==> config.mk <==
export PLATFORM = ihp-sg13g2
export DESIGN_NAME = timer_apb_slave
export DESIGN_NICKNAME = d
export VERILOG_FILES = /design/src/rtl/timer_apb_slave.sv
export SDC_FILE = /design/constraint.sdc
export NUM_CORES = 1
export LEC_CHECK = 0
export BUFFER_PORTS_ARGS = -buffer_cell sg13g2_buf_2
export CORE_AREA = 18 18 81 84
export DETAILED_ROUTE_END_ITERATION = 12
export DIE_AREA = 0 0 99 102
export PLACE_DENSITY = 0.79
export SETUP_SLACK_MARGIN = 0.4
export SYNTH_ARGS = -nofsm -noshare
export SYNTH_HDL_FRONTEND = slang
export SYNTH_SLANG_ARGS = --single-unit
==> constraint.sdc <==
create_clock -name pclk -period 3.3 [get_ports pclk]
set_input_delay 0.66 -clock pclk [delete_from_list [all_inputs] [get_ports pclk]]
set_output_delay 0.66 -clock pclk [all_outputs]
set_load 0.01 [all_outputs]
==> src/rtl/timer_apb_slave.sv <==
// APB register slave for the timer block: data, control, status and counter
// readback registers behind an IDLE/SETUP/ACCESS handshake with programmable waits.
module timer_apb_slave #(
   parameter int unsigned WAIT_CYCLES = 1,
   parameter logic [7:0]  RESET_TDR   = 8'h00
) (
   input  logic       pclk,
   input  logic       presetn,
   input  logic       psel,
   input  logic       penable,
   input  logic       pwrite,
   input  logic [7:0] paddr,
   input  logic [7:0] pwdata,
   output logic [7:0] prdata,
   output logic       pready,
   output logic       pslverr,
   input  logic       ovf_set,
   input  logic       udf_set,
   input  logic [7:0] tcnt,
   output logic [7:0] tdr,
   output logic       tcr_load,
   output logic       tcr_down,
   output logic       tcr_en,
   output logic [1:0] tcr_cks
);

   localparam int unsigned     CNT_W     = 2;
   localparam logic [CNT_W-1:0] WAIT_LAST = CNT_W'(WAIT_CYCLES);
   localparam logic [7:0]      TCR_MASK  = 8'hB3;

   localparam logic [7:0] ADDR_TDR  = 8'h00;
   localparam logic [7:0] ADDR_TCR  = 8'h01;
   localparam logic [7:0] ADDR_TSR  = 8'h02;
   localparam logic [7:0] ADDR_TCNT = 8'h03;

   typedef enum logic [1:0] {
      ST_IDLE   = 2'd0,
      ST_SETUP  = 2'd1,
      ST_ACCESS = 2'd2
   } state_e;

   state_e           state_q, state_d;
   logic [CNT_W-1:0] wcnt_q, wcnt_d;
   logic [7:0]       tdr_q, tdr_d;
   logic [7:0]       tcr_q, tcr_d;
   logic             ovf_q, ovf_d;
   logic             udf_q, udf_d;

   logic             done_c;
   logic             addr_err_c;
   logic             wr_commit_c;
   logic [7:0]       rd_mux_c;

   // Completion cycle: last ACCESS wait slot with the slave still selected
   assign done_c      = (state_q == ST_ACCESS) && (wcnt_q == WAIT_LAST) && psel;
   assign addr_err_c  = (paddr > ADDR_TCNT) || ((paddr == ADDR_TCNT) && pwrite);
   assign wr_commit_c = done_c && pwrite && !addr_err_c;

   // Handshake FSM next-state and wait counter
   always_comb begin
      state_d = state_q;
      wcnt_d  = wcnt_q;
      case (state_q)
         ST_IDLE: begin
            wcnt_d = '0;
            if (psel && !penable) begin
               state_d = ST_SETUP;
            end
         end
         ST_SETUP: begin
            wcnt_d  = '0;
            state_d = psel ? ST_ACCESS : ST_IDLE;
         end
         ST_ACCESS: begin
            if (!psel) begin
               state_d = ST_IDLE;
               wcnt_d  = '0;
            end else if (wcnt_q != WAIT_LAST) begin
               wcnt_d = wcnt_q + CNT_W'(1);
            end else begin
               wcnt_d  = '0;
               state_d = penable ? ST_IDLE : ST_SETUP;
            end
         end
         default: begin
            state_d = ST_IDLE;
            wcnt_d  = '0;
         end
      endcase
   end

   // Register file updates; a flag set pulse overrides a clearing write
   always_comb begin
      tdr_d = tdr_q;
      tcr_d = tcr_q;
      ovf_d = ovf_q;
      udf_d = udf_q;
      if (wr_commit_c) begin
         case (paddr)
            ADDR_TDR: tdr_d = pwdata;
            ADDR_TCR: tcr_d = pwdata & TCR_MASK;
            ADDR_TSR: begin
               ovf_d = ovf_q & pwdata[0];
               udf_d = udf_q & pwdata[1];
            end
            default: ;
         endcase
      end
      if (ovf_set) begin
         ovf_d = 1'b1;
      end
      if (udf_set) begin
         udf_d = 1'b1;
      end
   end

   always_ff @(posedge pclk or negedge presetn) begin
      if (!presetn) begin
         state_q <= ST_IDLE;
         wcnt_q  <= '0;
         tdr_q   <= RESET_TDR;
         tcr_q   <= 8'h00;
         ovf_q   <= 1'b0;
         udf_q   <= 1'b0;
      end else begin
         state_q <= state_d;
         wcnt_q  <= wcnt_d;
         tdr_q   <= tdr_d;
         tcr_q   <= tcr_d;
         ovf_q   <= ovf_d;
         udf_q   <= udf_d;
      end
   end

   // Read data selection
   always_comb begin
      rd_mux_c = 8'h00;
      case (paddr)
         ADDR_TDR:  rd_mux_c = tdr_q;
         ADDR_TCR:  rd_mux_c = tcr_q;
         ADDR_TSR:  rd_mux_c = {6'b0, udf_q, ovf_q};
         ADDR_TCNT: rd_mux_c = tcnt;
         default:   rd_mux_c = 8'h00;
      endcase
   end

   // Response outputs are quiet outside the completion cycle
   assign pready  = done_c;
   assign pslverr = done_c && addr_err_c;
   assign prdata  = (done_c && !pwrite && !addr_err_c) ? rd_mux_c : 8'h00;

   assign tdr      = tdr_q;
   assign tcr_load = tcr_q[7];
   assign tcr_down = tcr_q[5];
   assign tcr_en   = tcr_q[4];
   assign tcr_cks  = tcr_q[1:0];

endmodule

==> results of run 1 <==
[synthesized netlist by cell type, drive strengths merged (2+ instances only)]
master	n	area (µm²)
nand2	2	14.5
dfrbpq	19	931
nand2b	2	18.1
nand3b	3	38.1
nor2	16	116
nor2b	3	27.2
mux4	2	76.2
and2	4	36.3
mux2	16	290
nor4	3	54.4
buf	4	29.0
a21oi	3	27.2
a22oi	6	65.1
[worst paths after layout]
check	startpoint	to	slack, ps	cells after the start
min reg2reg	wcnt_q[0]	wcnt_q[0]	300	1
max reg2reg	state_q[0]	tdr[2]	1970	4
min in group asynchronous	presetn	state_q[1]	670	1
max	psel	prdata[6]	1020	6
min	wcnt_q[0]	wcnt_q[0]	300	1
max in group asynchronous	presetn	tdr[0]	2340	2
[area by class of cell]
type	count	area share (%)
Clock buffer	5	1.97
Clock inverter	1	0.236
Timing Repair Buffer	57	22.1
Multi-Input combinational cell	64	35.0
Inverter	1	0.236
Sequential cell	19	40.4
[report_power, final]
| group | internal (mW) | switching [mW] |
|---|---|---|
| combinational | 0.0174 | 0.0140 |
| clock | 0.0309 | 0.0463 |
| sequential | 0.309 | 0.00108 |
| total | 0.357 | 0.0613 |
[metrics by stage]
step                worst slack [ps]  total power [mW]
floorplan                       1360             0.327
global placement                1110             0.345
detailed placement              1040             0.346
CTS                             1040             0.420
global route                     963             0.432
finish                          1020             0.418
[metal layers]
layer,part of all wire (%),wire length [µm]
Metal2,53,2180
Metal3,46,1880
Metal4,1.0,43
Metal5,0,0
[kinds of logic (layout without fill, tap and decap cells)]
family	after synthesis	after routing
DFF	19	19
AOI/OAI and AO/OA	10	10
and+or+nand+nor	36	36
buffers and inverters	5	64
muxes	18	18
[worst max-delay path: cells and delay by family]
kind / cells / cell delay, ps
buf+inv: 2 / 180
simple gates: 4 / 770
[sequential cells by signal, summed over array words and instances, names as in the netlist]
signal   cells
tdr          8
tcr_q        5
state_q      2
ovf_q        1
wcnt_q       2
udf_q        1
==> flow_summary_export.csv, run 1 <==
group,metric,value,unit
global_route,grt-ovfl-total,0,
route,drtIter0Drc,50,
final_layout,ff_latch_area,931,µm²
min_path,min_path_type,"flop to flop",
floorplan,num_tap_cells,0,
placed_design,dpl.hpwl,3470,µm
synthesis,ys_ff_latch,19,
floorplan,die_width,99,µm
global_route,gr-usage-metal2,15.1,%
outcome,status,"completed",
route,drc,0,
floorplan,die_h,102,µm
sta,tightestPinTransition,514,ps
global_route,metal3_usage,9.25,%
route,routed_wl,4110,µm
sta,setup_viol,0,
final_layout,drive_above_1_share,40.8,%
worst_setup_path,slowest_delay,330,ps
global_route,antenna_found_initial,0,
final_layout,multiInputGateArea,806,µm²
synthesis,synth_comb_area_leader,"multiplexers",
final_layout,diodes,0,
sta,drv_fanout,0,
route,ant_nets,0,
synthesis,yosys_warnings,1,
synthesis,synth_compound_area_share,5.73,%
clocking,cts_tree,"done",
synthesis,synth_nets,119,
route,viasPerCell,5.76,
worst_setup_path,cp.required,2640,ps
sta,fin_setup_tns,0,ps
global_route,grt_pass1_vias,946,
synthesis,synth_cells,88,
power,power_leakage,118,nW
synthesis,synth_simple_gate_area_share,19.1,%
worst_setup_path,arrival,1620,ps
placed_design,finalWeightedCongestion,0.590,
floorplan,core,4010,µm²
synthesis,synth_cell_types,19,
synthesis,synth_area,1770,µm²
synthesis,syn_avg_cell_area,20.1,µm²
worst_setup_path,endpoint_kind,"primary output",
clocking,cts_sinks,19,
worst_setup_path,critical_path.cell_chain,"buf_2, nand3b_1, nor2_1, nand3b_1, nor2_1, buf_2",
placed_design,dpl.cell_count,141,
global_route,grt-busiest-layer,"Metal2",
clocking,cts_hold_buf,0,
worst_setup_path,path_class,"input pin to primary output",
placed_design,io_buffers,53,
final_layout,num-fill-cells,227,
final_layout,final_cell_mix,"buf_2 (58), dfrbpq_1 (19), nor2_1 (16), mux2_1 (16), a22oi_1 (6)",
run,max_cap_viol_count,0,
global_route,grt_use_total,5.96,%
sta,finalCriticalPeriod,2280,ps
sta,max_freq,0.439,GHz
worst_setup_path,startpoint_type,"input pin",
clocking,path_clk_slew,50,ps
final_layout,final_area,2300,µm²
floorplan,num_rows,17,
clocking,root_buffer,"buf_2",
worst_setup_path,crit_slowest_cell,"nand3b_1",
global_route,grt_pass1_wl,6370,µm
clocking,postCtsSetupRepairBufs,0,
worst_setup_path,crit_fanout,8,
power,peakVddDrop,0.00130,V
sta,period_share,69.0,%
sta,finalMaxSlewViolations,0,
sta,slew_headroom,79.5,%
route,wl_per_cell,28.0,µm
clocking,h-tree-depth,2,
sta,holdWs,295,ps
final_layout,post-route-util,57.4,%
power,p_per_area,182,nW/µm²
placed_design,post_dp_cell_area,2250,µm²
global_route,grt_max_degree,9,
clocking,cts_buffer_depth,2,
final_layout,final_cells,147,
synthesis,synth-xor-area-share,0,%
sta,hold_viol_final,0,
synthesis,seq_area_frac_synth,52.6,%
synthesis,yosys_most_used_dff,"dfrbpq_1",
sta,skew,1.87,ps
synthesis,synth_mux_area_share,20.7,%
sta,grt_setup_unrepaired,"no",
clocking,clk_latency,190,ps
floorplan,top_level_ports,54,
final_layout,layout.nets,179,
final_layout,final_common_cell,"buf_2",
clocking,ctsResizeCount,0,
floorplan,dieArea,10100,µm²
route,drt-pass1-iter-count,4,
route,dr_total_vias,847,
global_route,grtUsagemetal4,0,%
floorplan,start_util,44.2,%
final_layout,synthToLayoutAreaGrowth,30.0,%
clocking,cts_made_buffers,5,
No activity file was read; power rests on OpenSTA's default activity.
==> run 2, diff against run 1 <==
--- a/config.mk
+++ b/config.mk
@@ -5,11 +5,11 @@
 export SDC_FILE = /design/constraint.sdc
 export NUM_CORES = 1
 export LEC_CHECK = 0
+export ABC_AREA = 1
 export BUFFER_PORTS_ARGS = -buffer_cell sg13g2_buf_2
-export CORE_AREA = 18 18 81 84
+export CORE_UTILIZATION = 43
 export DETAILED_ROUTE_END_ITERATION = 12
-export DIE_AREA = 0 0 99 102
-export PLACE_DENSITY = 0.79
+export PLACE_DENSITY = 0.77
 export SETUP_SLACK_MARGIN = 0.4
 export SYNTH_ARGS = -nofsm -noshare
 export SYNTH_HDL_FRONTEND = slang
==> constraint.sdc (replaced) <==
create_clock -name pclk -period 2 [get_ports pclk]
set_input_delay 0.4 -clock pclk [delete_from_list [all_inputs] [get_ports pclk]]
set_output_delay 0.4 -clock pclk [all_outputs]
set_load 0.01 [all_outputs]
==> flow_summary_export.csv, run 2 <==
group,metric,value,unit
outcome,status,"completed",
clocking,cts_made_buffers,5,
sta,finalMaxSlewViolations,0,
synthesis,synth_simple_gate_area_share,36.3,%
worst_setup_path,crit_fanout,6,
power,p_per_area,259,nW/µm²
worst_setup_path,cp.required,1600,ps
synthesis,synth_area,1890,µm²
worst_setup_path,arrival,1230,ps
final_layout,layout.nets,237,
worst_setup_path,slowest_delay,150,ps
synthesis,synth.largest_area_cell,"dfrbpq_1",
sta,period_share,81.6,%
synthesis,synth_mux_area_share,0,%
synthesis,synth_common_cells,"nand2_1 (31), dfrbpq_1 (19), inv_1 (16)",
power,clkPwrFrac,18.9,%
route,dr_total_vias,1113,
placed_design,finalWeightedCongestion,0.553,
clocking,h-tree-depth,2,
synthesis,yosys.area.top_type_share,49.4,%
route,routed_wl,4700,µm
route,wl_per_cell,22.9,µm
final_layout,largest_reg_flops,8,
floorplan,num_tap_cells,0,
global_route,grt_max_degree,9,
synthesis,ys_ff_latch,19,
synthesis,seq_area_frac_synth,49.4,%
power,power_frac_seq,73.7,%
global_route,antenna_found_initial,0,
synthesis,synth.area.top_cells,"dfrbpq_1 (49%), nand2_1 (12%), nand3_1 (6.7%)",
global_route,grt-ovfl-total,0,
synthesis,synth_comb_area_leader,"simple AND/OR/NAND/NOR gates",
synthesis,synth_cell_types,18,
run,max_cap_viol_count,0,
global_route,grt_pass1_wl,7460,µm
route,ant_nets,0,
worst_setup_path,startpoint_type,"input pin",
worst_setup_path,critical_path.cell_chain,"buf_16, nor2_2, nand3_1, buf_4, buf_1, nor3_2, inv_2, nor2_1, buf_2",
sta,drv_fanout,0,
clocking,cts_sinks,19,
min_path,min_path_type,"flop to flop",
clocking,root_buffer,"buf_2",
synthesis,yosysMostFrequentCell,"nand2_1",
worst_setup_path,path_class,"input pin to primary output",
sta,max_freq,0.613,GHz
final_layout,final_common_cell,"buf_2",
final_layout,synthToLayoutAreaGrowth,42.0,%
power,swShare,15.0,%
floorplan,top_level_ports,54,
floorplan,start_util,44.6,%
sta,grt_setup_unrepaired,"yes",
clocking,clk_latency,190,ps
route,viasPerCell,5.43,
sta,tightestPinTransition,218,ps
final_layout,diodes,0,
synthesis,synth_cells,134,
clocking,cts_buffer_depth,2,
final_layout,ff_latch_area,931,µm²
final_layout,drive_above_1_share,42.4,%
power,p_comb_share,7.3,%
floorplan,die_h,101,µm
worst_setup_path,endpoint_kind,"primary output",
final_layout,num-fill-cells,235,
final_layout,final_cell_mix,"buf_2 (57), nand2_1 (25), dfrbpq_1 (19)",
floorplan,dieArea,10200,µm²
route,drt-pass1-iter-count,4,
synthesis,synth_nets,165,
sta,setup_viol,0,
sta,hold_viol_final,0,
route,drtIter0Drc,52,
sta,finalCriticalPeriod,1630,ps
power,peakVddDrop,0.00372,V
synthesis,synth_compound_area_share,8.95,%
power,power_leakage,112,nW
worst_setup_path,crit_slowest_cell,"nor3_2",
synthesis,synth-xor-area-share,0,%
placed_design,post_dp_cell_area,2400,µm²
final_layout,multiInputGateArea,933,µm²
global_route,grt_use_total,6.60,%
power,p_int,0.588,mW
placed_design,dpl.hpwl,3880,µm
floorplan,num_rows,17,
power,p_sw,0.104,mW
route,drc,0,
floorplan,die_width,101,µm
clocking,path_clk_slew,60,ps
floorplan,core,4230,µm²
sta,fin_setup_tns,0,ps
final_layout,final_area,2680,µm²
sta,skew,2.67,ps
placed_design,io_buffers,53,
clocking,cts_hold_buf,0,
global_route,grt_pass1_vias,1164,
sta,slew_headroom,91.3,%
synthesis,yosys_most_used_dff,"dfrbpq_1",
synthesis,syn_avg_cell_area,14.1,µm²
clocking,cts_tree,"done",
synthesis,yosys_warnings,1,
==> run 2: cell count changes after synthesis, sizes merged, moves of 3 or more <==
cell | previous run | this run
and2 | 4 | 0
nor3 | 0 | 9
nand2 | 2 | 33
a22oi | 6 | 3
nor2 | 16 | 13
nand3 | 0 | 14
mux2 | 16 | 0
nand3b | 3 | 0
o21ai | 1 | 13
nor2b | 3 | 6
buf | 4 | 1
inv | 1 | 16
==> run 2: final cells by class <==
type	instances	share of cell area, %
multi-input cells	98	34.8
flip-flops and latches	19	34.8
repair buffers	66	25.2
inverters	16	3.32
clock buffers	5	1.69
clock inverters	1	0.203
==> run 2: kinds of logic (layout without fill, tap and decap cells) <==
kind of cell,Yosys count,after routing
compound gates,18,18
flops,19,19
buf+inv,17,88
simple gates,80,80
==> run 2: final timing paths <==
kind	cells past startpoint	slack, ps	from	endpoint
max in group asynchronous	2	1280	presetn	udf_q
max reg2reg	8	790	state_q[1]	tdr[7]
min in group asynchronous	1	430	presetn	tdr[7]
max	9	370	paddr[4]	prdata[7]
min	1	290	wcnt_q[0]	wcnt_q[0]
min reg2reg	1	290	wcnt_q[0]	wcnt_q[0]
==> run 2: power by group through the flow <==
stage / Combinational [mW] / Sequential, mW / Clock (mW)
4_1_cts: 0.0472 / 0.510 / 0.133
5_1_grt: 0.0549 / 0.509 / 0.150
3_3_place_gp: 0.0397 / 0.519 / 0
2_1_floorplan: 0.0117 / 0.519 / 0
6_report: 0.0508 / 0.510 / 0.131
3_5_place_dp: 0.0414 / 0.519 / 0
==> run 2: routing by layer <==
| layer | track usage (%) | wire, µm | up-vias |
|---|---|---|---|
| Metal1 | - | - | 595 |
| Metal2 | 18.7 | 2790 | 494 |
| Metal3 | 9.09 | 1780 | 24 |
| Metal4 | 0 | 128 | 0 |
| Metal5 | 0 | 0 | - |
==> run 2: per-stage QoR <==
step / hold WS [ps] / power [mW] / util, % / cells / setup WS (ps)
6_report: 291 / 0.692 / 63.3 / 205 / 369
5_1_grt: 309 / 0.714 / 63.3 / 205 / 309
4_1_cts: 293 / 0.690 / 61.9 / 204 / 371
3_5_place_dp: 276 / 0.560 / 56.8 / 193 / 146
3_3_place_gp: 274 / 0.558 / 56.8 / 193 / 237
2_1_floorplan: 258 / 0.530 / - / 134 / 499
==> run 2: timing repair <==
item                       in CTS  in global routing
setup endpoints to repair       9                  9
pin swaps                       5                 13
setup buffers                   5                  1
cloned                          0                  0
resized for setup              16                  7
==> run 2: worst max-delay path: cells and delay by family <==
| kind | cells | cell delay (ps) |
|---|---|---|
| and+or+nand+nor | 4 | 390 |
| buffers and inverters | 5 | 450 |
==> run 3, diff against run 2 <==
--- a/config.mk
+++ b/config.mk
@@ -5,9 +5,9 @@
 export SDC_FILE = /design/constraint.sdc
 export NUM_CORES = 1
 export LEC_CHECK = 0
-export ABC_AREA = 1
+export ABC_AREA = 0
 export BUFFER_PORTS_ARGS = -buffer_cell sg13g2_buf_2
-export CORE_UTILIZATION = 43
+export CORE_UTILIZATION = 42
 export DETAILED_ROUTE_END_ITERATION = 12
 export PLACE_DENSITY = 0.77
 export SETUP_SLACK_MARGIN = 0.4
==> constraint.sdc (replaced) <==
create_clock -name pclk -period 1.35 [get_ports pclk]
set_input_delay 0.27 -clock pclk [delete_from_list [all_inputs] [get_ports pclk]]
set_output_delay 0.27 -clock pclk [all_outputs]
set_load 0.01 [all_outputs]
==> flow_summary_export.csv, run 3 (synthesis results as in run 1) <==
group,metric,value,unit
final_layout,layout.nets,200,
outcome,status,"finished with violations",
final_layout,largest_reg_flops,8,
power,report.power.total,1.03,mW
global_route,antenna_found_initial,0,
clocking,cts_tree,"done",
sta,drv_fanout,0,
floorplan,core,3890,µm²
clocking,clk_latency,190,ps
sta,finalCriticalPeriod,1380,ps
placed_design,post_dp_cell_area,2300,µm²
clocking,cts_sinks,19,
worst_setup_path,crit_fanout,5,
route,ant_nets,0,
sta,max_freq,0.727,GHz
placed_design,io_buffers,53,
route,drc,0,
final_layout,final_cells,168,
global_route,grt-ovfl-total,0,
floorplan,start_util,45.5,%
sta,holdWs,244,ps
global_route,grt_pass1_vias,999,
route,dr_total_vias,894,
sta,fin_setup_tns,-119,ps
sta,finalMaxSlewViolations,0,
floorplan,num_tap_cells,0,
final_layout,diodes,0,
sta,slew_headroom,89.5,%
floorplan,num_rows,16,
route,drt-pass1-iter-count,4,
clocking,cts_made_buffers,5,
placed_design,pre_cts_slack,22.8,ps
worst_setup_path,r2r_slack,-30,ps
sta,layout_setup_ws,-26.0,ps
sta,setup_viol,5,
sta,period_share,102,%
route,routed_wl,4360,µm
final_layout,num-fill-cells,193,
clocking,root_buffer,"buf_2",
route,viasPerCell,5.32,
sta,skew,3.71,ps
worst_setup_path,endpoint_kind,"flop",
floorplan,die_width,99.9,µm
sta,hold_viol_final,0,
floorplan,top_level_ports,54,
final_layout,post-route-util,65.2,%
power,power_leakage,102,nW
final_layout,final_area,2540,µm²
worst_setup_path,path_class,"flop to flop",
global_route,grt_use_total,6.36,%
final_layout,synthToLayoutAreaGrowth,43.2,%
route,drtIter0Drc,82,
final_layout,drive_above_1_share,47.0,%
final_layout,final_common_cell,"buf_2",
placed_design,dpl.hpwl,3370,µm
global_route,grt_pass1_wl,6600,µm
min_path,min_path_type,"input pin to flop",
worst_setup_path,startpoint_type,"flop",
clocking,cts_hold_buf,0,
placed_design,finalWeightedCongestion,0.520,
placed_design,dpl.cell_count,146,
worst_setup_path,arrival,1450,ps
floorplan,die_h,99.9,µm
route,wl_per_cell,26.0,µm
final_layout,final_cell_mix,"buf_2 (63), dfrbpq_1 (18), buf_1 (18)",
clocking,path_clk_slew,50,ps
worst_setup_path,cp.required,1420,ps
sta,grt_setup_unrepaired,"yes",
clocking,cts_buffer_depth,2,
power,p_per_area,407,nW/µm²
outcome,violations,"setup timing",
clocking,h-tree-depth,2,
sta,tightestPinTransition,263,ps
floorplan,dieArea,9990,µm²
power,peakVddDrop,0.00397,V
run,max_cap_viol_count,0,
global_route,grt_max_degree,9,
run 3: power by group:
part           switching (mW)  internal, mW  total, mW
sequential            0.00160         0.755      0.756
clock                   0.112        0.0757      0.188
combinational          0.0389        0.0480     0.0870
run 3: path summary, 6_finish.rpt:
| kind | start | to | cells after the start |
|---|---|---|---|
| worst max-delay path | state_q[0] | tcr_q[1] | 11 |
| worst min-delay path | psel | state_q[1] | 2 |
| worst max register to register | state_q[0] | tcr_q[1] | 11 |
| worst min register to register | wcnt_q[0] | wcnt_q[0] | 1 |
| max in group asynchronous | presetn | tdr[4] | 2 |
| min in group asynchronous | presetn | tcr_q[7] | 1 |
run 3: layout make-up:
type                            instances  area, µm²  share of cell area (%)
Sequential cell                        19        933                    36.8
Multi-Input combinational cell         64        853                    33.6
Timing Repair Buffer                   78        695                    27.4
Clock buffer                            5       45.4                    1.79
Clock inverter                          1       5.44                   0.215
Inverter                                1       5.44                   0.215
run 3: worst max-delay path, stage by stage, from the launching register on:
cell and delay, ps:
dfrbpq_2 190, nand3b_1 150, buf_1 100, buf_1 60, buf_1 60, buf_2 70, buf_1 60, buf_1 70
nor2_1 80, nand4_1 140, buf_4 130, mux2_1 130
run 3: routing by layer:
metal,global-route usage [%],wire length [µm],vias up
Metal1,-,-,490
Metal2,16.9,2470,396
Metal3,9.46,1820,8
Metal4,0,68,0
Metal5,0,0,-
run 3: repair_timing:
action	in CTS	in global routing
resized for setup	9	10
setup buffers	12	4
pin swaps	8	8
hold endpoints to repair	0	0
setup endpoints to repair	25	27
